This run uses the IHP SG13G2 PDK with a modified .lib file. The gates' delay, capacitance and power values were changed, so the results differ from those of the original IHP SG13G2. The other PDK files (.lef, .gds, wire RC) are unchanged.

## src/rtl/pc_source_select_if.sv

```systemverilog
// pc_source_select_if
//   Bundles the fetch-head redirect inputs and the PC outputs of
//   pc_source_select.
//   master : the driver of stall/src_valid/src_addr that consumes pc & flags
//   slave  : the pc_source_select block itself
//   Signals: stall, src_valid[NSRC], src_addr[NSRC*WIDTH] (source k at
//   [k*WIDTH +: WIDTH]), pc, pc_prev, redirect, redirect_src[3], misaligned,
//   pending, and redirect_count[32] when PC_REDIRECT_COUNT_EN is defined.
interface pc_source_select_if #(
   parameter int WIDTH = 32,
   parameter int NSRC  = 4
);
   logic                  stall;
   logic [NSRC-1:0]       src_valid;
   logic [NSRC*WIDTH-1:0] src_addr;
   logic [WIDTH-1:0]      pc;
   logic [WIDTH-1:0]      pc_prev;
   logic                  redirect;
   logic [2:0]            redirect_src;
   logic                  misaligned;
   logic                  pending;
`ifdef PC_REDIRECT_COUNT_EN
   logic [31:0]           redirect_count;

   modport master (
      output stall, src_valid, src_addr,
      input  pc, pc_prev, redirect, redirect_src, misaligned, pending, redirect_count
   );
   modport slave (
      input  stall, src_valid, src_addr,
      output pc, pc_prev, redirect, redirect_src, misaligned, pending, redirect_count
   );
`else
   modport master (
      output stall, src_valid, src_addr,
      input  pc, pc_prev, redirect, redirect_src, misaligned, pending
   );
   modport slave (
      input  stall, src_valid, src_addr,
      output pc, pc_prev, redirect, redirect_src, misaligned, pending
   );
`endif
endinterface

```

## src/rtl/pc_source_select.sv

```systemverilog
// pc_source_select
//   N-way priority next-PC selector with the PC register folded in.
//   Highest source index wins; a redirect arriving during a stall is latched
//   as pending and applied on the first unstalled edge. Targets are forced to
//   4-byte alignment and a misaligned target is flagged for one cycle.
// Ports:
//   clock  - rising-edge clock
//   reset  - asynchronous active-high reset
//   bus    - pc_source_select_if.slave (stall, sources in; pc & flags out)
// Optional build macro: PC_REDIRECT_COUNT_EN adds a saturating 32-bit
//   redirect_count on the interface.
//
// state    | meaning
// ST_IDLE  | no redirect latched
// ST_PEND  | a redirect arrived under stall and waits for release
module pc_source_select #(
   parameter int          WIDTH        = 32,
   parameter int          NSRC         = 4,
   parameter logic [31:0] RESET_VECTOR = 32'h0000_0000,
   parameter int          INC          = 4
) (
   input logic              clock,
   input logic              reset,
   pc_source_select_if.slave bus
);
   localparam logic [WIDTH-1:0] RST_PC = WIDTH'(RESET_VECTOR);

   typedef enum logic {ST_IDLE, ST_PEND} state_t;

   state_t           state, state_nxt;
   logic [2:0]       pend_idx, pend_idx_nxt;
   logic [WIDTH-1:0] pend_addr, pend_addr_nxt;
   logic [WIDTH-1:0] pc_q, pc_nxt, prev_q, prev_nxt;
   logic             redirect_q, redirect_nxt;
   logic [2:0]       src_q, src_nxt;
   logic             mis_q, mis_nxt;

   logic             req_hit, req_wins;
   logic [2:0]       req_idx, tgt_idx;
   logic [WIDTH-1:0] req_addr, tgt_addr;

   always_ff @(posedge clock or posedge reset) begin
      if (reset) begin
         state      <= ST_IDLE;
         pend_idx   <= '0;
         pend_addr  <= '0;
         pc_q       <= RST_PC;
         prev_q     <= RST_PC;
         redirect_q <= 1'b0;
         src_q      <= '0;
         mis_q      <= 1'b0;
      end else begin
         state      <= state_nxt;
         pend_idx   <= pend_idx_nxt;
         pend_addr  <= pend_addr_nxt;
         pc_q       <= pc_nxt;
         prev_q     <= prev_nxt;
         redirect_q <= redirect_nxt;
         src_q      <= src_nxt;
         mis_q      <= mis_nxt;
      end
   end

   always_comb begin
      req_hit  = 1'b0;
      req_idx  = '0;
      req_addr = '0;
      // ascending scan: the last asserted source seen is the highest index
      for (int k = 0; k < NSRC; k++) begin
         if (bus.src_valid[k]) begin
            req_hit  = 1'b1;
            req_idx  = 3'(k);
            req_addr = bus.src_addr[k*WIDTH +: WIDTH];
         end
      end
      // equal index counts as a win so a fresh request replaces a stale one
      req_wins = req_hit && ((state == ST_IDLE) || (req_idx >= pend_idx));
      tgt_idx  = req_wins ? req_idx  : pend_idx;
      tgt_addr = req_wins ? req_addr : pend_addr;

      state_nxt     = state;
      pend_idx_nxt  = pend_idx;
      pend_addr_nxt = pend_addr;
      pc_nxt        = pc_q;
      prev_nxt      = prev_q;
      redirect_nxt  = 1'b0;
      src_nxt       = src_q;
      mis_nxt       = 1'b0;

      if (bus.stall) begin
         if (req_wins) begin
            state_nxt     = ST_PEND;
            pend_idx_nxt  = req_idx;
            pend_addr_nxt = req_addr;
         end
      end else begin
         prev_nxt = pc_q;
         if (req_wins || (state == ST_PEND)) begin
            pc_nxt       = {tgt_addr[WIDTH-1:2], 2'b00};
            redirect_nxt = 1'b1;
            src_nxt      = tgt_idx;
            mis_nxt      = |tgt_addr[1:0];
            state_nxt    = ST_IDLE;
         end else begin
            pc_nxt = pc_q + WIDTH'(INC);
         end
      end
   end

`ifdef PC_REDIRECT_COUNT_EN
   logic [31:0] count_q;

   always_ff @(posedge clock or posedge reset) begin
      if (reset) begin
         count_q <= '0;
      end else if (redirect_nxt && (count_q != 32'hFFFF_FFFF)) begin
         count_q <= count_q + 32'd1;
      end
   end

   assign bus.redirect_count = count_q;
`endif

   assign bus.pc           = pc_q;
   assign bus.pc_prev      = prev_q;
   assign bus.redirect     = redirect_q;
   assign bus.redirect_src = src_q;
   assign bus.misaligned   = mis_q;
   assign bus.pending      = (state == ST_PEND);
endmodule

```

## src/flat_wrapper.sv

```systemverilog
// flat-port wrapper written by rule: the top's interface ports become plain ports
module pc_source_select_flat 
#(
   parameter int          WIDTH        = 32,
   parameter int          NSRC         = 4,
   parameter logic [31:0] RESET_VECTOR = 32'h0000_0000,
   parameter int          INC          = 4
)
  (clock, reset, bus_stall, bus_src_valid, bus_src_addr, bus_pc, bus_pc_prev, bus_redirect, bus_redirect_src, bus_misaligned, bus_pending);
  pc_source_select_if #(.WIDTH(WIDTH), .NSRC(NSRC)) bus_i ();
  input logic clock;
  input logic reset;
  input wire logic [$bits(bus_i.stall)-1:0] bus_stall;
  input wire logic [$bits(bus_i.src_valid)-1:0] bus_src_valid;
  input wire logic [$bits(bus_i.src_addr)-1:0] bus_src_addr;
  output wire logic [$bits(bus_i.pc)-1:0] bus_pc;
  output wire logic [$bits(bus_i.pc_prev)-1:0] bus_pc_prev;
  output wire logic [$bits(bus_i.redirect)-1:0] bus_redirect;
  output wire logic [$bits(bus_i.redirect_src)-1:0] bus_redirect_src;
  output wire logic [$bits(bus_i.misaligned)-1:0] bus_misaligned;
  output wire logic [$bits(bus_i.pending)-1:0] bus_pending;
  assign bus_i.stall = bus_stall;
  assign bus_i.src_valid = bus_src_valid;
  assign bus_i.src_addr = bus_src_addr;
  assign bus_pc = bus_i.pc;
  assign bus_pc_prev = bus_i.pc_prev;
  assign bus_redirect = bus_i.redirect;
  assign bus_redirect_src = bus_i.redirect_src;
  assign bus_misaligned = bus_i.misaligned;
  assign bus_pending = bus_i.pending;
  pc_source_select #(.WIDTH(WIDTH), .NSRC(NSRC), .RESET_VECTOR(RESET_VECTOR), .INC(INC)) u_core (.clock(clock), .reset(reset), .bus(bus_i));
endmodule
```

## config.mk

```make
export PLATFORM = ihp-sg13g2
export DESIGN_NAME = pc_source_select_flat
export DESIGN_NICKNAME = d
export VERILOG_FILES = /design/src/rtl/pc_source_select_if.sv /design/src/rtl/pc_source_select.sv /design/src/flat_wrapper.sv
export SDC_FILE = /design/constraint.sdc
export NUM_CORES = 1
export LEC_CHECK = 0
export CORE_ASPECT_RATIO = 1.25
export CORE_UTILIZATION = 30
export DETAILED_ROUTE_END_ITERATION = 10
export DONT_BUFFER_PORTS = 1
export LIB_FILES = /design/modified/sg13g2_stdcell_typ_1p20V_25C.lib
export PLACE_DENSITY = 0.43
export REMOVE_ABC_BUFFERS = 1
export SLEW_MARGIN = 40
export SYNTH_ARGS = -nofsm -noshare
export SYNTH_HDL_FRONTEND = slang
export SYNTH_SLANG_ARGS = --single-unit
```

## constraint.sdc

```tcl
create_clock -name clock -period 10.3 [get_ports clock]
set_input_delay 1.03 -clock clock [delete_from_list [all_inputs] [get_ports clock]]
set_output_delay 1.03 -clock clock [all_outputs]
set_load 0.1 [all_outputs]
```

## ihp-sg13g2_excerpts/config.mk

```make
# From ihp-sg13g2/config.mk (excerpt)
# A value set with ?= is a default, which the design's own settings replace.
export DONT_USE_CELLS += \
sg13g2_lgcp_1 \
sg13g2_sighold \
sg13g2_slgcp_1 \
sg13g2_dfrbp_2
export IO_PLACER_V ?= Metal2
export IO_PLACER_H ?= Metal3
export MIN_ROUTING_LAYER    ?= Metal2
export MAX_ROUTING_LAYER    ?= Metal5
```

## ihp-sg13g2_excerpts/tech.lef

```lef
# From ihp-sg13g2/lef/sg13g2_tech.lef (excerpt)
LAYER Metal1
  TYPE ROUTING ;
  DIRECTION HORIZONTAL ;
  PITCH 0.42 ;
  WIDTH 0.16 ;
END Metal1
LAYER Metal2
  TYPE ROUTING ;
  DIRECTION VERTICAL ;
  PITCH 0.48 ;
  WIDTH 0.20 ;
END Metal2
LAYER Metal3
  TYPE ROUTING ;
  DIRECTION HORIZONTAL ;
  PITCH 0.42 ;
  WIDTH 0.20 ;
END Metal3
LAYER Metal4
  TYPE ROUTING ;
  DIRECTION VERTICAL ;
  PITCH 0.48 ;
  WIDTH 0.20 ;
END Metal4
LAYER Metal5
  TYPE ROUTING ;
  DIRECTION HORIZONTAL ;
  PITCH 0.42 ;
  WIDTH 0.20 ;
END Metal5
# From ihp-sg13g2/lef/sg13g2_stdcell.lef (excerpt)
SITE CoreSite
  CLASS CORE ;
  SIZE 0.48 BY 3.78 ;
END CoreSite
```

## ihp-sg13g2_excerpts/setRC.tcl

```tcl
# From ihp-sg13g2/setRC.tcl (excerpt)
# Resistance in kohm and capacitance in pF, per um of wire. Final timing uses extracted values instead.
set_layer_rc -layer Metal2 -resistance 2.53519E-03 -capacitance 1.69121E-04
set_layer_rc -layer Metal3 -resistance 1.54329E-03 -capacitance 1.82832E-04
set_layer_rc -layer Metal4 -resistance 6.31424E-04 -capacitance 1.66454E-04
set_layer_rc -layer Metal5 -resistance 6.84051E-04 -capacitance 8.57431E-05
set_wire_rc -signal -resistance 2.07259E-03 -capacitance 1.73072E-04
set_wire_rc -clock -resistance 2.48603E-03 -capacitance 1.44812E-04
```

## ihp-sg13g2_excerpts/modified/cells.lib

```liberty
/* modified .lib (not the original values) */
/* An excerpt, not the whole library; the values are the modified ones that the flow read. Cells:
   for some kinds of gate, the type with the most total area after synthesis of run 1. Some cells of
   the worst setup path after layout of run 1 are included. Delay tables are given for some arcs of
   that path, cut to the rows and columns near its slews and loads. Of an arc's conditions, only
   those that set its delay on the path are kept. The other tables are samples, cut to their first
   index points. Everything else is left out. */
/* /design/modified/sg13g2_stdcell_typ_1p20V_25C.lib (modified) */
library (sg13g2_stdcell_typ_1p20V_25C) {
  delay_model : table_lookup;
  capacitive_load_unit (1,pf);
  leakage_power_unit : "1pW";
  time_unit : "1ns";
  voltage_unit : "1V";
  nom_voltage : 1.2;
  power_lut_template (POWER_7x7ds1) {
    variable_1 : input_transition_time;
    variable_2 : total_output_net_capacitance;
  }
  lu_table_template (TIMING_DELAY_7x7ds1) {
    variable_1 : input_net_transition;
    variable_2 : total_output_net_capacitance;
  }
  power_lut_template (passive_POWER_7x1ds1) {
    variable_1 : input_transition_time;
  }
  cell (sg13g2_a221oi_1) {
    area : 14.5152;
    cell_leakage_power : 208.37;
    pin (Y) {
      direction : "output";
      function : "!((A1*A2)+(B1*B2)+C1)";
      timing () {
        related_pin : "A1";
        timing_sense : negative_unate;
        timing_type : combinational;
        cell_rise (TIMING_DELAY_7x7ds1) {
          index_1 ("0.0186, 0.0966");
          index_2 ("0.001, 0.0234");
          values ( \
            "0.130284, 0.374967", \
            "0.164867, 0.412116" \
          );
        }
      }
      internal_power () {
        related_pin : "C1";
        rise_power (POWER_7x7ds1) {
          index_1 ("0.0186, 0.0966, 0.174");
          index_2 ("0.001, 0.0234");
          values ( \
            "0.00273173, 0.00296077", \
            "0.0026267, 0.00278559", \
            "0.00272537, 0.00278922" \
          );
        }
      }
    }
    pin (A1) {
      direction : "input";
      capacitance : 0.00397518;
    }
    pin (A2) {
      direction : "input";
      capacitance : 0.00402331;
    }
    pin (B1) {
      direction : "input";
      capacitance : 0.00391887;
    }
    pin (B2) {
      direction : "input";
      capacitance : 0.00404759;
    }
    pin (C1) {
      direction : "input";
      capacitance : 0.00382691;
    }
  }
  cell (sg13g2_and3_1) {
    area : 12.7008;
    cell_leakage_power : 130.529;
    pin (X) {
      direction : "output";
      function : "(A*B*C)";
      timing () {
        related_pin : "A";
        timing_sense : positive_unate;
        timing_type : combinational;
        cell_rise (TIMING_DELAY_7x7ds1) {
          index_1 ("0.0186, 0.0966");
          index_2 ("0.001, 0.0234");
          values ( \
            "0.10788, 0.19861", \
            "0.14604, 0.237382" \
          );
        }
      }
    }
    pin (A) {
      direction : "input";
      capacitance : 0.00367679;
    }
    pin (B) {
      direction : "input";
      capacitance : 0.00364589;
    }
    pin (C) {
      direction : "input";
      capacitance : 0.0036576;
    }
  }
  cell (sg13g2_buf_1) {
    area : 7.2576;
    cell_leakage_power : 87.1504;
    pin (X) {
      direction : "output";
      function : "A";
      timing () {
        related_pin : "A";
        timing_sense : positive_unate;
        timing_type : combinational;
        cell_fall (TIMING_DELAY_7x7ds1) {
          index_1 ("0.0966, 0.174");
          index_2 ("0.0234, 0.039, 0.0648");
          values ( \
            "0.162035, 0.201877, 0.267358", \
            "0.186349, 0.226315, 0.291971" \
          );
        }
      }
    }
    pin (A) {
      direction : "input";
      capacitance : 0.00307821;
    }
  }
  cell (sg13g2_dfrbpq_1) {
    area : 48.9888;
    cell_leakage_power : 352.256;
    pin (Q) {
      direction : "output";
      function : "IQ";
      timing () {
        related_pin : "CLK";
        timing_sense : non_unate;
        timing_type : rising_edge;
        cell_rise (TIMING_DELAY_7x7ds1) {
          index_1 ("0.0186, 0.0966");
          index_2 ("0.108, 0.18");
          values ( \
            "0.442595, 0.635797", \
            "0.479439, 0.672764" \
          );
        }
      }
    }
    pin (CLK) {
      direction : "input";
      capacitance : 0.00351749;
      internal_power () {
        rise_power (passive_POWER_7x1ds1) {
          index_1 ("0.0186, 0.0966");
          values ( \
            "0.00563387, 0.00543685" \
          );
        }
      }
    }
    pin (D) {
      direction : "input";
      capacitance : 0.00180292;
    }
    pin (RESET_B) {
      direction : "input";
      capacitance : 0.00646006;
    }
    ff (IQ,IQN) {
      clear : "RESET_B'";
      clocked_on : "CLK";
      next_state : "D";
    }
  }
  cell (sg13g2_inv_1) {
    area : 5.4432;
    cell_leakage_power : 66.7834;
    pin (Y) {
      direction : "output";
      function : "!(A)";
      timing () {
        related_pin : "A";
        timing_sense : negative_unate;
        timing_type : combinational;
        cell_rise (TIMING_DELAY_7x7ds1) {
          index_1 ("0.0186, 0.0966, 0.174");
          index_2 ("0.001, 0.0234, 0.039");
          values ( \
            "0.0271454, 0.112064, 0.169141", \
            "0.0525801, 0.16814, 0.227491", \
            "0.0652863, 0.21256, 0.278833" \
          );
        }
      }
    }
    pin (A) {
      direction : "input";
      capacitance : 0.00338359;
    }
  }
  cell (sg13g2_mux2_1) {
    area : 18.144;
    cell_leakage_power : 258.656;
    pin (X) {
      direction : "output";
      function : "(!S*A0)+(S*A1)";
      timing () {
        related_pin : "S";
        timing_sense : negative_unate;
        timing_type : combinational;
        when : "(A0 * !A1)";
        cell_fall (TIMING_DELAY_7x7ds1) {
          index_1 ("0.174, 0.3294");
          index_2 ("0.001, 0.0234");
          values ( \
            "0.311158, 0.417236", \
            "0.360289, 0.466518" \
          );
        }
      }
      internal_power () {
        related_pin : "S";
        rise_power (POWER_7x7ds1) {
          index_1 ("0.0186, 0.0966");
          index_2 ("0.001, 0.0234");
          values ( \
            "0.00698911, 0.00728217", \
            "0.00691878, 0.00719698" \
          );
        }
      }
    }
    pin (A0) {
      direction : "input";
      capacitance : 0.00325324;
    }
    pin (A1) {
      direction : "input";
      capacitance : 0.00337499;
    }
    pin (S) {
      direction : "input";
      capacitance : 0.00590886;
    }
  }
  cell (sg13g2_nand3b_1) {
    area : 12.7008;
    cell_leakage_power : 121.072;
    pin (Y) {
      direction : "output";
      function : "!(!A_N*B*C)";
    }
    pin (A_N) {
      direction : "input";
      capacitance : 0.00315604;
    }
    pin (B) {
      direction : "input";
      capacitance : 0.00422179;
    }
    pin (C) {
      direction : "input";
      capacitance : 0.00424557;
    }
  }
  cell (sg13g2_nand4_1) {
    area : 10.8864;
    pin (Y) {
      direction : "output";
      function : "!(A*B*C*D)";
      timing () {
        related_pin : "A";
        timing_sense : negative_unate;
        timing_type : combinational;
        cell_rise (TIMING_DELAY_7x7ds1) {
          index_1 ("0.0186, 0.0966, 0.174");
          index_2 ("0.001, 0.0234");
          values ( \
            "0.0395189, 0.131591", \
            "0.0761617, 0.194297", \
            "0.0943538, 0.244302" \
          );
        }
      }
      timing () {
        related_pin : "B";
        timing_sense : negative_unate;
        timing_type : combinational;
        cell_fall (TIMING_DELAY_7x7ds1) {
          index_1 ("0.3294, 0.6408");
          index_2 ("0.0234, 0.039, 0.0648, 0.108");
          values ( \
            "0.531901, 0.718961, 1.01667, 1.50916", \
            "0.664812, 0.873895, 1.19092, 1.6939" \
          );
        }
      }
    }
    pin (A) {
      direction : "input";
      capacitance : 0.00407686;
    }
    pin (B) {
      direction : "input";
      capacitance : 0.00427468;
    }
    pin (C) {
      direction : "input";
      capacitance : 0.00430128;
    }
    pin (D) {
      direction : "input";
      capacitance : 0.00425906;
    }
  }
  cell (sg13g2_nor2_1) {
    area : 7.2576;
    cell_leakage_power : 91.2159;
    pin (Y) {
      direction : "output";
      function : "!(A+B)";
    }
    pin (A) {
      direction : "input";
      capacitance : 0.00471305;
    }
    pin (B) {
      direction : "input";
      capacitance : 0.00452454;
    }
  }
  cell (sg13g2_nor4_1) {
    area : 10.8864;
    pin (Y) {
      direction : "output";
      function : "!(A+B+C+D)";
      timing () {
        related_pin : "B";
        timing_sense : negative_unate;
        timing_type : combinational;
        cell_rise (TIMING_DELAY_7x7ds1) {
          index_1 ("0.0966, 0.174");
          index_2 ("0.001, 0.0234");
          values ( \
            "0.172764, 0.513216", \
            "0.19405, 0.539891" \
          );
        }
      }
    }
    pin (A) {
      direction : "input";
      capacitance : 0.00462946;
    }
    pin (B) {
      direction : "input";
      capacitance : 0.00465465;
    }
    pin (C) {
      direction : "input";
      capacitance : 0.00460711;
    }
    pin (D) {
      direction : "input";
      capacitance : 0.00439051;
    }
  }
  cell (sg13g2_o21ai_1) {
    area : 9.072;
    cell_leakage_power : 106.378;
    pin (Y) {
      direction : "output";
      function : "!((A1+A2)*B1)";
      timing () {
        related_pin : "A1";
        timing_sense : negative_unate;
        timing_type : combinational;
        cell_rise (TIMING_DELAY_7x7ds1) {
          index_1 ("0.0186, 0.0966, 0.174");
          index_2 ("0.001, 0.0234");
          values ( \
            "0.0588205, 0.196792", \
            "0.0839065, 0.225308", \
            "0.100218, 0.249713" \
          );
        }
      }
    }
    pin (A1) {
      direction : "input";
      capacitance : 0.0052259;
    }
    pin (A2) {
      direction : "input";
      capacitance : 0.00517793;
    }
    pin (B1) {
      direction : "input";
      capacitance : 0.00497493;
    }
  }
  cell (sg13g2_or3_1) {
    area : 12.7008;
    pin (X) {
      direction : "output";
      function : "(A+B+C)";
      timing () {
        related_pin : "A";
        timing_sense : positive_unate;
        timing_type : combinational;
        cell_fall (TIMING_DELAY_7x7ds1) {
          index_1 ("0.6408, 1.263");
          index_2 ("0.0234, 0.039");
          values ( \
            "0.472106, 0.529286", \
            "0.5547, 0.615714" \
          );
        }
      }
    }
    pin (A) {
      direction : "input";
      capacitance : 0.00316496;
    }
    pin (B) {
      direction : "input";
      capacitance : 0.00308371;
    }
    pin (C) {
      direction : "input";
      capacitance : 0.00293176;
    }
  }
  cell (sg13g2_or4_1) {
    area : 14.5152;
    cell_leakage_power : 94.3228;
    pin (X) {
      direction : "output";
      function : "(A+B+C+D)";
    }
    pin (A) {
      direction : "input";
      capacitance : 0.00315718;
    }
    pin (B) {
      direction : "input";
      capacitance : 0.00304652;
    }
    pin (C) {
      direction : "input";
      capacitance : 0.00300656;
    }
    pin (D) {
      direction : "input";
      capacitance : 0.00290639;
    }
  }
  cell (sg13g2_tielo) {
    area : 7.2576;
    cell_leakage_power : 49.1708;
    pin (L_LO) {
      direction : "output";
      function : "0";
    }
  }
}
```

# results with the modified .lib
### Cells and area after synthesis of run 1, for the excerpt's cell types

Instances and area:

| library cell | number | area (um^2) |
|---|---|---|
| dfrbpq_1 | 101 | 4947.9 |
| mux2_1 | 60 | 1088.6 |
| a221oi_1 | 44 | 638.7 |
| buf_1 | 58 | 420.9 |
| nand3b_1 | 33 | 419.1 |
| o21ai_1 | 46 | 417.3 |
| and3_1 | 31 | 393.7 |
| inv_1 | 45 | 244.9 |
| nor2_1 | 25 | 181.4 |
| nor4_1 | 14 | 152.4 |
| or4_1 | 7 | 101.6 |
| nand4_1 | 9 | 98.0 |
| or3_1 | 3 | 38.1 |
| tielo | 1 | 7.3 |
| types not in the excerpt (18) | 238 | 2209.4 |
| total | 715 | 11359.4 |

### Cell delays on the worst setup path of the routed design of run 1

Extracted parasitics: loads include the wires, and delays are computed at the effective capacitance, not at the whole load.

| start of the path | value |
|---|---|
| path kind | flip-flop to flip-flop |
| clock arrival at the launching flip-flop | 0.4015 ns |

Arcs:

| library cell | timing arc | edges | input wire delay (ns) | input slew (ns) | output load (pF) | cell delay (ns) | output arrival (ns) |
|---|---|---|---|---|---|---|---|
| dfrbpq_1 | CLK to Q | rise to rise | 0.0000 | 0.0399 | 0.1450 | 0.5488 | 0.9502 |
| nand4_1 | B to Y | rise to fall | 0.0019 | 0.5691 | 0.0459 | 0.9210 | 1.8732 |
| or3_1 | A to X | fall to fall | 0.0013 | 0.8106 | 0.0258 | 0.5032 | 2.3777 |
| buf_1 | A to X | fall to fall | 0.0004 | 0.1592 | 0.0350 | 0.2112 | 2.5893 |
| buf_1 | A to X | fall to fall | 0.0005 | 0.1308 | 0.0291 | 0.1871 | 2.7770 |
| nor4_1 | B to Y | fall to rise | 0.0003 | 0.1100 | 0.0083 | 0.2882 | 3.0655 |
| mux2_1 | S to X | rise to fall | 0.0001 | 0.2972 | 0.0067 | 0.3772 | 3.4428 |
| nand4_1 | A to Y | fall to rise | 0.0001 | 0.0762 | 0.0023 | 0.0729 | 3.5158 |

| at the end point | value |
|---|---|
| data arrival time | 3.5158 ns |
| data required time | 10.5779 ns |
| path slack | 7.0622 ns |

# results with the modified .lib
==> results of run 1 <==
-- metal layers --
layer,track usage (%),vias up
Metal5,0,-
Metal4,0,0
Metal3,12.1,73
Metal2,16.2,2462
Metal1,-,2678
-- cells in the mapped netlist, types with 2 or more instances --
cell	instances
dfrbpq_1	101
a21oi_1	67
mux2_1	60
buf_1	58
nand2_1	56
o21ai_1	46
inv_1	45
a221oi_1	44
nand3b_1	33
and3_1	31
nor2_1	25
nand3_1	23
a22oi_1	14
and2_1	14
nor4_1	14
nor3_1	11
a21o_1	9
buf_2	9
nand4_1	9
nor2b_1	7
or4_1	7
nand2b_1	6
or2_1	6
and4_1	5
buf_4	5
or3_1	3
nand2_2	2
-- power groups by stage --
stage          clock, W  combinational (W)  sequential (W)
2_1_floorplan         0           0.000101        0.000510
3_3_place_gp          0           0.000131        0.000514
3_5_place_dp          0           0.000132        0.000515
4_1_cts        0.000287           0.000132        0.000513
5_1_grt        0.000299           0.000147        0.000519
6_report       0.000279           0.000130        0.000509
-- layout make-up --
cell class                      instances  area (um^2)
Clock buffer                           28          849
Fill cell                            2474        25400
Inverter                               45          245
Multi-Input combinational cell        495         5560
Sequential cell                       101         4950
Tie cell                                4         29.0
Timing Repair Buffer                   55          399
-- through the flow --
stage	instances	hold WS [ns]	power [W]	worst slack, ns
floorplan	645	0.285	0.000610	2.36
global placement	700	0.307	0.000645	6.69
detailed placement	700	0.313	0.000648	6.66
CTS	728	0.325	0.000932	7.08
global route	728	0.340	0.000965	6.87
finish	728	0.322	0.000919	7.06
-- sequential cells by signal, summed over array words and instances (netlist names) --
register,flops
u_core.pend_idx,3
u_core.bus.misaligned,1
u_core.bus.redirect_src,3
u_core.bus.pc,30
u_core.pend_addr,32
u_core.bus.redirect,1
u_core.bus.pc_prev,30
u_core.bus.pending,1
-- placed cells by master, fill, tap and decap left out --
cell	n
o21ai_1	46
and4_1	5
nor4_2	1
or2_1	6
or3_1	3
nand2b_1	6
a21o_1	9
nor3_1	11
nor3_2	1
buf_16	16
nand4_1	9
nand3_1	23
mux2_1	60
nor2b_1	7
nor4_1	14
nor2_2	1
inv_1	45
a221oi_1	44
buf_2	11
a21oi_1	67
nand2_2	2
nand3b_1	33
nor2_1	25
dfrbpq_1	101
and3_1	31
buf_8	1
tielo	4
and2_1	14
or4_1	7
a22oi_1	14
buf_1	55
nand2_1	56
-- critical path: stages (launching register included) --
cell	delay, ns
dfrbpq_1	0.55
nand4_1	0.92
or3_1	0.50
buf_1	0.21
buf_1	0.19
nor4_1	0.29
mux2_1	0.38
nand4_1	0.07
-- path summary, 6_finish.rpt --
check / from / endpoint / slack, ns
max reg2reg: u_core.bus.pc[3] / u_core.bus.pc[27] / 7.06
min: u_core.pend_idx[2] / u_core.pend_idx[2] / 0.32
min in group asynchronous: reset / u_core.pend_addr[3] / 1.01
max: u_core.bus.pc[3] / u_core.bus.pc[27] / 7.06
min reg2reg: u_core.pend_idx[2] / u_core.pend_idx[2] / 0.32
max in group asynchronous: reset / u_core.bus.pc[26] / 7.78
-- logic make-up after synthesis --
group	count (synthesis)	share of synthesized area [%]
muxes	60	9.58
and+or+nand+nor	255	22.4
DFF	101	43.6
buffers and inverters	118	7.43
AOI/OAI and AO/OA	180	17.0
other	1	0.0639
==> impl_metrics.json, run 1 <==
{
  "status": "finished with violations",
  "violations": "fanout limit",
  "final_util_pct": 32.1,
  "slew_headroom_pct": 67.7,
  "cts-root-buf": "buf_8",
  "drv_cap": 0,
  "end_kind": "flop",
  "yosysTopAreaCellShare_pct": 43.6,
  "taps": 0,
  "grt-ovfl-total": 0,
  "pwr-share-comb_pct": 14.2,
  "tns_ns": 0,
  "start_util_pct": 30.3,
  "yosys-top-cells-area": "dfrbpq_1 (44%), mux2_1 (9.6%), a221oi_1 (5.6%)",
  "cts_setup_buffers": 0,
  "via_per_inst": 7.16,
  "switching_share_pct": 47.0,
  "syn_inst": 715,
  "drt-total-wl_um": 27900,
  "metal4_length_um": 373,
  "die_w_um": 209,
  "final_nets": 854,
  "vdd_drop_max_uv": 2990,
  "worst-r2r-cell-count": 7,
  "diodes": 0,
  "drv_fanout": 1,
  "cts_resized": 0,
  "routedWlPerCell_um": 38.3,
  "p_clk_share_pct": 30.4,
  "gp_congestion": 0.587,
  "whs_path_depth": 1,
  "wl_metal3_um": 13700,
  "cts_tree": "built",
  "clkLatencyLatePin_ns": 0.41,
  "min_path_type": "flop to flop",
  "arrival_ns": 3.52,
  "design.die.area_mm2": 0.0528,
  "yosys.area.top_type": "dfrbpq_1",
  "grt_util_all_layers_pct": 6.99,
  "metal2Wirelength_um": 13800,
  "finalHoldViolations": 0,
  "max_freq_mhz": 309,
  "final_max_slew_viol_count": 0,
  "intPower_w": 0.000486,
  "leakagePower_nw": 1400,
  "drive_gt1_share_pct": 4.53,
  "drt_iter0_drc": 266,
  "area_growth_pct": 5.91,
  "cp.required_ns": 10.58,
  "rsz0062_at_grt": "false",
  "syn_area_mm2": 0.0114,
  "routed.top_layer": "Metal4",
  "timing.final.crit_period_ns": 3.24,
  "setup_viol_count_final": 0,
  "ys.warnings.count": 1,
  "crit_fanout": 8,
  "synth.avg_cell_area_um2": 15.9,
  "grt_pass1_wl_um": 41600,
  "antenna_found_initial": 0,
  "min_period_over_period_pct": 31.4,
  "drt_pass1_iterations": 4,
  "core_mm2": 0.0374,
  "p_sw_w": 0.000432,
  "place_area_mm2": 0.0112,
  "p_per_area_mw_per_mm2": 76.3,
  "clock_path_buffers": 2,
  "die_y_um": 253,
  "ys_ff_latch": 101,
  "grt_max_degree": 113,
  "rows": 57,
  "critPathLaunchType": "flop",
  "io_buffer_count": 0,
  "critPathKind": "flop to flop",
  "postCtsHoldBufs": 0,
  "cts_made_buffers": 17,
  "ant_nets": 0,
  "htree_levels": 4,
  "ys_seq_area_share_pct": 43.6,
  "seq_power_share_pct": 55.4,
  "clock_sinks": 101,
  "io_pins": 205,
  "drc": 0,
  "place_hpwl_um": 21900,
  "synth_flop_cell": "dfrbpq_1",
  "via_count": 5213,
  "ys_types": 32,
  "fin_area_mm2": 0.0120,
  "clkTransAtPathRegs_ns": 0.04,
  "fin_skew_ns": 0.00707,
  "tightest_slew_ns": 0.811,
  "grt_pass1_vias": 5361
}
Power figures use the tool's default switching activity.
==> run 2: changes to the inputs <==
PLACE_DENSITY = 0.45   (was 0.43)
clock period = 2.8 ns   (was 10.3 ns; I/O delays follow)
# results with the modified .lib
==> impl_metrics.json, run 2 (synthesis gave the netlist of run 1 again) <==
{
  "critPathLaunchType": "flop",
  "grt-ovfl-total": 0,
  "antenna_found_initial": 0,
  "cp_slowest_cell": "or3_1",
  "metal4_length_um": 574,
  "regMostFlops": "u_core.pend_addr",
  "worstHoldEndpoint": "u_core.bus.pc_prev[12]",
  "die_y_um": 253,
  "timing.final.crit_period_ns": 2.12,
  "finalHoldViolations": 0,
  "final_max_slew_viol_count": 0,
  "drt_iter0_drc": 293,
  "cp.required_ns": 3.07,
  "reg2reg_to": "u_core.bus.pc[19]",
  "cts_tree": "built",
  "r2r-start": "u_core.bus.pc[7]",
  "crit_fanout": 8,
  "postCtsHoldBufs": 0,
  "min_from": "bus_stall",
  "largest_reg_flops": 32,
  "final_cell_mix": "dfrbpq_1 (101), buf_1 (76), a21oi_1 (67)",
  "gp_congestion": 0.584,
  "crit_chain": "nand3_1 -> or3_1 -> buf_1 -> nor3_1 -> mux2_1 -> nand3b_1",
  "violations": "fanout limit",
  "setup_viol_count_final": 0,
  "io_pins": 205,
  "cts_resized": 0,
  "io_buffer_count": 0,
  "critPathKind": "flop to flop",
  "critPathTopFamily": "simple AND/OR/NAND/NOR gates",
  "status": "finished with violations",
  "rsz0062_at_grt": "false",
  "p_per_area_mw_per_mm2": 277,
  "grt_pass1_wl_um": 42900,
  "design.die.area_mm2": 0.0528,
  "min_period_over_period_pct": 75.8,
  "layout_setup_ws_ns": 0.676,
  "rows": 57,
  "vdd_drop_max_uv": 9250,
  "grt_max_degree": 113,
  "tightest_slew_ns": 0.695,
  "whs_path_depth": 1,
  "cts_setup_buffers": 0,
  "drc": 0,
  "reg2reg_setup_slack_ns": 0.68,
  "clock_path_buffers": 2,
  "cp_slowest_stage_delay_ns": 0.47,
  "diodes": 0,
  "cts_made_buffers": 17,
  "taps": 0,
  "drv_fanout": 1,
  "layout_commonest_cell": "dfrbpq_1",
  "end_kind": "flop",
  "die_w_um": 209,
  "cts-root-buf": "buf_8",
  "max_freq_mhz": 471,
  "leakagePower_nw": 1390,
  "clkLatencyLatePin_ns": 0.40,
  "clock_sinks": 101,
  "htree_levels": 4,
  "wl_metal3_um": 13900,
  "via_count": 5392,
  "place_hpwl_um": 22900,
  "metal2Wirelength_um": 14300,
  "grt_pass1_vias": 5528,
  "place_worst_setup_slack_ns": 0.526,
  "drive_gt1_share_pct": 5.67,
  "routedWlPerCell_um": 37.9,
  "via_per_inst": 7.10,
  "ant_nets": 0,
  "area_growth_pct": 8.19,
  "drt_pass1_iterations": 4,
  "grt_util_all_layers_pct": 7.24,
  "start_util_pct": 30.3,
  "crit_buf_inv": 1,
  "min_path_type": "primary input to flop",
  "core_mm2": 0.0374,
  "final_nets": 885,
  "drt-total-wl_um": 28800,
  "timing.hold.ws_ns": 0.0287,
  "arrival_ns": 2.40,
  "clkTransAtPathRegs_ns": 0.04,
  "fin_skew_ns": 0.00608,
  "drv_cap": 0,
  "worst-r2r-cell-count": 6,
  "slew_headroom_pct": 72.3
}
## run 2: changes by cell type in the layout (fill, tap and decap cells not counted), sizes merged
cell / before / now
buf: 83 / 114
## run 2: area by class of cell
type                            instances  area (um^2)
Fill cell                            2454        25100
Multi-Input combinational cell        495         5560
Sequential cell                       101         4950
Clock buffer                           28          849
Timing Repair Buffer                   86          659
Inverter                               45          245
Tie cell                                4         29.0
## run 2: worst register-to-register path, stage delays in order, from the launching register on
cell	delay, ns
dfrbpq_1	0.22
nand3_1	0.29
or3_1	0.47
buf_1	0.26
nor3_1	0.29
mux2_1	0.37
nand3b_1	0.08
## run 2: how the worst max path moves through the flow
stage                            start                    to  depth (start not counted)
global placement      bus_src_valid[3]     u_core.bus.pc[10]                          6
global route         u_core.bus.pc[19]     u_core.bus.pc[21]                          6
finish                u_core.bus.pc[7]     u_core.bus.pc[19]                          6
CTS                  u_core.bus.pc[19]     u_core.bus.pc[21]                          6
floorplan           u_core.bus.pending  u_core.pend_addr[19]                          3
detailed placement    bus_src_valid[3]      u_core.bus.pc[6]                          8
## run 2: through the flow
stage / util, % / area [um^2] / setup TNS [ns] / cells / total power [W]
floorplan: - / 10800 / -289.22 / 645 / 0.00224
global placement: 30.6 / 11400 / 0 / 731 / 0.00239
detailed placement: 30.6 / 11400 / 0 / 731 / 0.00241
CTS: 32.8 / 12300 / 0 / 759 / 0.00346
global route: 32.8 / 12300 / 0 / 759 / 0.00359
finish: 32.8 / 12300 / 0 / 759 / 0.00340
## run 2: report_power, final
| group | switching (W) | total, W | internal [W] |
|---|---|---|---|
| Clock | 0.000539 | 0.00102 | 0.000482 |
| Sequential | 0.000472 | 0.00162 | 0.00115 |
| Combinational | 0.000590 | 0.000753 | 0.000163 |
## run 2: routing by layer
metal	track usage, %	up-vias	share of wire (%)
Metal1	-	2751	-
Metal2	17.3	2546	50
Metal3	12.2	93	48
Metal4	0	2	2.0
Metal5	0	-	0.010
==> run 3: changes to the inputs <==
PLACE_DENSITY = 0.43   (was 0.45)
clock period = 2 ns   (was 2.8 ns; I/O delays follow)
# results with the modified .lib
==> impl_metrics.json, run 3 (synthesis gave the netlist of run 1 again) <==
{
  "finalHoldViolations": 14,
  "crit_fanout": 6,
  "fin_skew_ns": 0.0136,
  "drive_gt1_share_pct": 7.45,
  "cts-root-buf": "buf_8",
  "crit_buf_inv": 1,
  "cp_slowest_stage_delay_ns": 0.52,
  "cts_made_buffers": 17,
  "die_y_um": 253,
  "slew_headroom_pct": 71.9,
  "rows": 57,
  "layout_setup_ws_ns": 0.146,
  "min_period_over_period_pct": 92.7,
  "final_util_pct": 33.8,
  "drv_cap": 0,
  "grt-ovfl-total": 0,
  "rsz0062_at_grt": "false",
  "start_util_pct": 30.3,
  "gp_congestion": 0.577,
  "layout_commonest_cell": "dfrbpq_1",
  "clock_path_buffers": 2,
  "final_cell_mix": "dfrbpq_1 (101), buf_1 (92), a21oi_1 (67)",
  "diodes": 0,
  "grt_pass1_vias": 5702,
  "grt_max_degree": 100,
  "cts_tree": "built",
  "die_w_um": 209,
  "via_count": 5443,
  "max_freq_mhz": 539,
  "cp.required_ns": 2.30,
  "grt_util_all_layers_pct": 7.44,
  "clkLatencyLatePin_ns": 0.41,
  "io_buffer_count": 0,
  "reg2reg_setup_slack_ns": 0.15,
  "timing.hold.ws_ns": -0.0465,
  "cp_slowest_cell": "buf_1",
  "timing.final.crit_period_ns": 1.85,
  "violations": "hold timing, fanout limit",
  "status": "finished with violations",
  "area_growth_pct": 11.3,
  "core_mm2": 0.0374,
  "regMostFlops": "u_core.pend_addr",
  "drt-total-wl_um": 29500,
  "via_per_inst": 6.87,
  "leakagePower_nw": 1370,
  "vdd_drop_max_uv": 4350,
  "routedWlPerCell_um": 37.3,
  "htree_levels": 4,
  "drt_iter0_drc": 264,
  "place_hpwl_um": 22800,
  "tightest_slew_ns": 0.704,
  "clock_sinks": 101,
  "final_max_slew_viol_count": 0,
  "final_nets": 918,
  "ant_nets": 0,
  "setup_viol_count_final": 0,
  "drt_pass1_iterations": 4,
  "drc": 0,
  "clkTransAtPathRegs_ns": 0.04,
  "critPathLaunchType": "flop",
  "end_kind": "flop",
  "design.die.area_mm2": 0.0528,
  "place_worst_setup_slack_ns": 0.0895,
  "critPathKind": "flop to flop",
  "drv_fanout": 1,
  "critPathTopFamily": "simple AND/OR/NAND/NOR gates",
  "largest_reg_flops": 32,
  "p_per_area_mw_per_mm2": 381,
  "min_path_type": "primary input to flop",
  "io_pins": 205,
  "arrival_ns": 2.15,
  "grt_pass1_wl_um": 43900,
  "finalPower_w": 0.00481,
  "taps": 0,
  "antenna_found_initial": 0,
  "crit_chain": "buf_1 -> nand2_1 -> nor4_1 -> a21oi_1 -> a221oi_1 -> o21ai_1"
}
-- run 3: cell types whose count changed in the layout (fill, tap and decap cells not counted), sizes merged --
cell         before  now
buf             114  144
dlygate4sd3       0    3
-- run 3: timing repair --
item / CTS / global route
resized for setup: 0 / 2
setup buffers: 0 / 1
setup endpoints to repair: 0 / 3
hold buffers: 3 / 0
hold endpoints to repair: 5 / 0
-- run 3: through the flow --
stage	area [um^2]	TNS (ns)	std cells
final	12600	0	792
after global routing	12600	0	792
after CTS	12600	0	790
after detailed placement	11700	0	759
after global placement	11700	0	759
after floorplan	10800	-416.91	645
-- run 3: final cells by class --
| cell class | count | area [um^2] |
|---|---|---|
| Sequential cell | 101 | 4950 |
| Timing Repair Buffer | 119 | 994 |
| Multi-Input combinational cell | 495 | 5570 |
| Tie cell | 4 | 29.0 |
| Inverter | 45 | 245 |
| Fill cell | 2454 | 24800 |
| Clock buffer | 28 | 849 |
-- run 3: report_power, final --
part           total [W]  internal [W]  switching, W
Sequential       0.00222       0.00161      0.000611
Clock            0.00145      0.000677      0.000773
Combinational    0.00114      0.000243      0.000897
-- run 3: path summary, 6_finish.rpt --
check                                        start  cells past startpoint                     end
worst max-delay path             u_core.bus.pc[19]                      6       u_core.bus.pc[21]
worst min-delay path                     bus_stall                      2  u_core.bus.pc_prev[20]
worst max register to register   u_core.bus.pc[19]                      6       u_core.bus.pc[21]
worst min register to register  u_core.pend_idx[2]                      1      u_core.pend_idx[2]
max in group asynchronous                    reset                      3        u_core.bus.pc[9]
min in group asynchronous                    reset                      1        u_core.bus.pc[5]
-- run 3: per-layer routing --
layer | vias up | track usage, % | wire length (um)
Metal4 | 0 | 0 | 522
Metal3 | 90 | 12.9 | 14500
Metal5 | - | 0 | 0
Metal2 | 2544 | 17.3 | 14500
Metal1 | 2809 | - | -
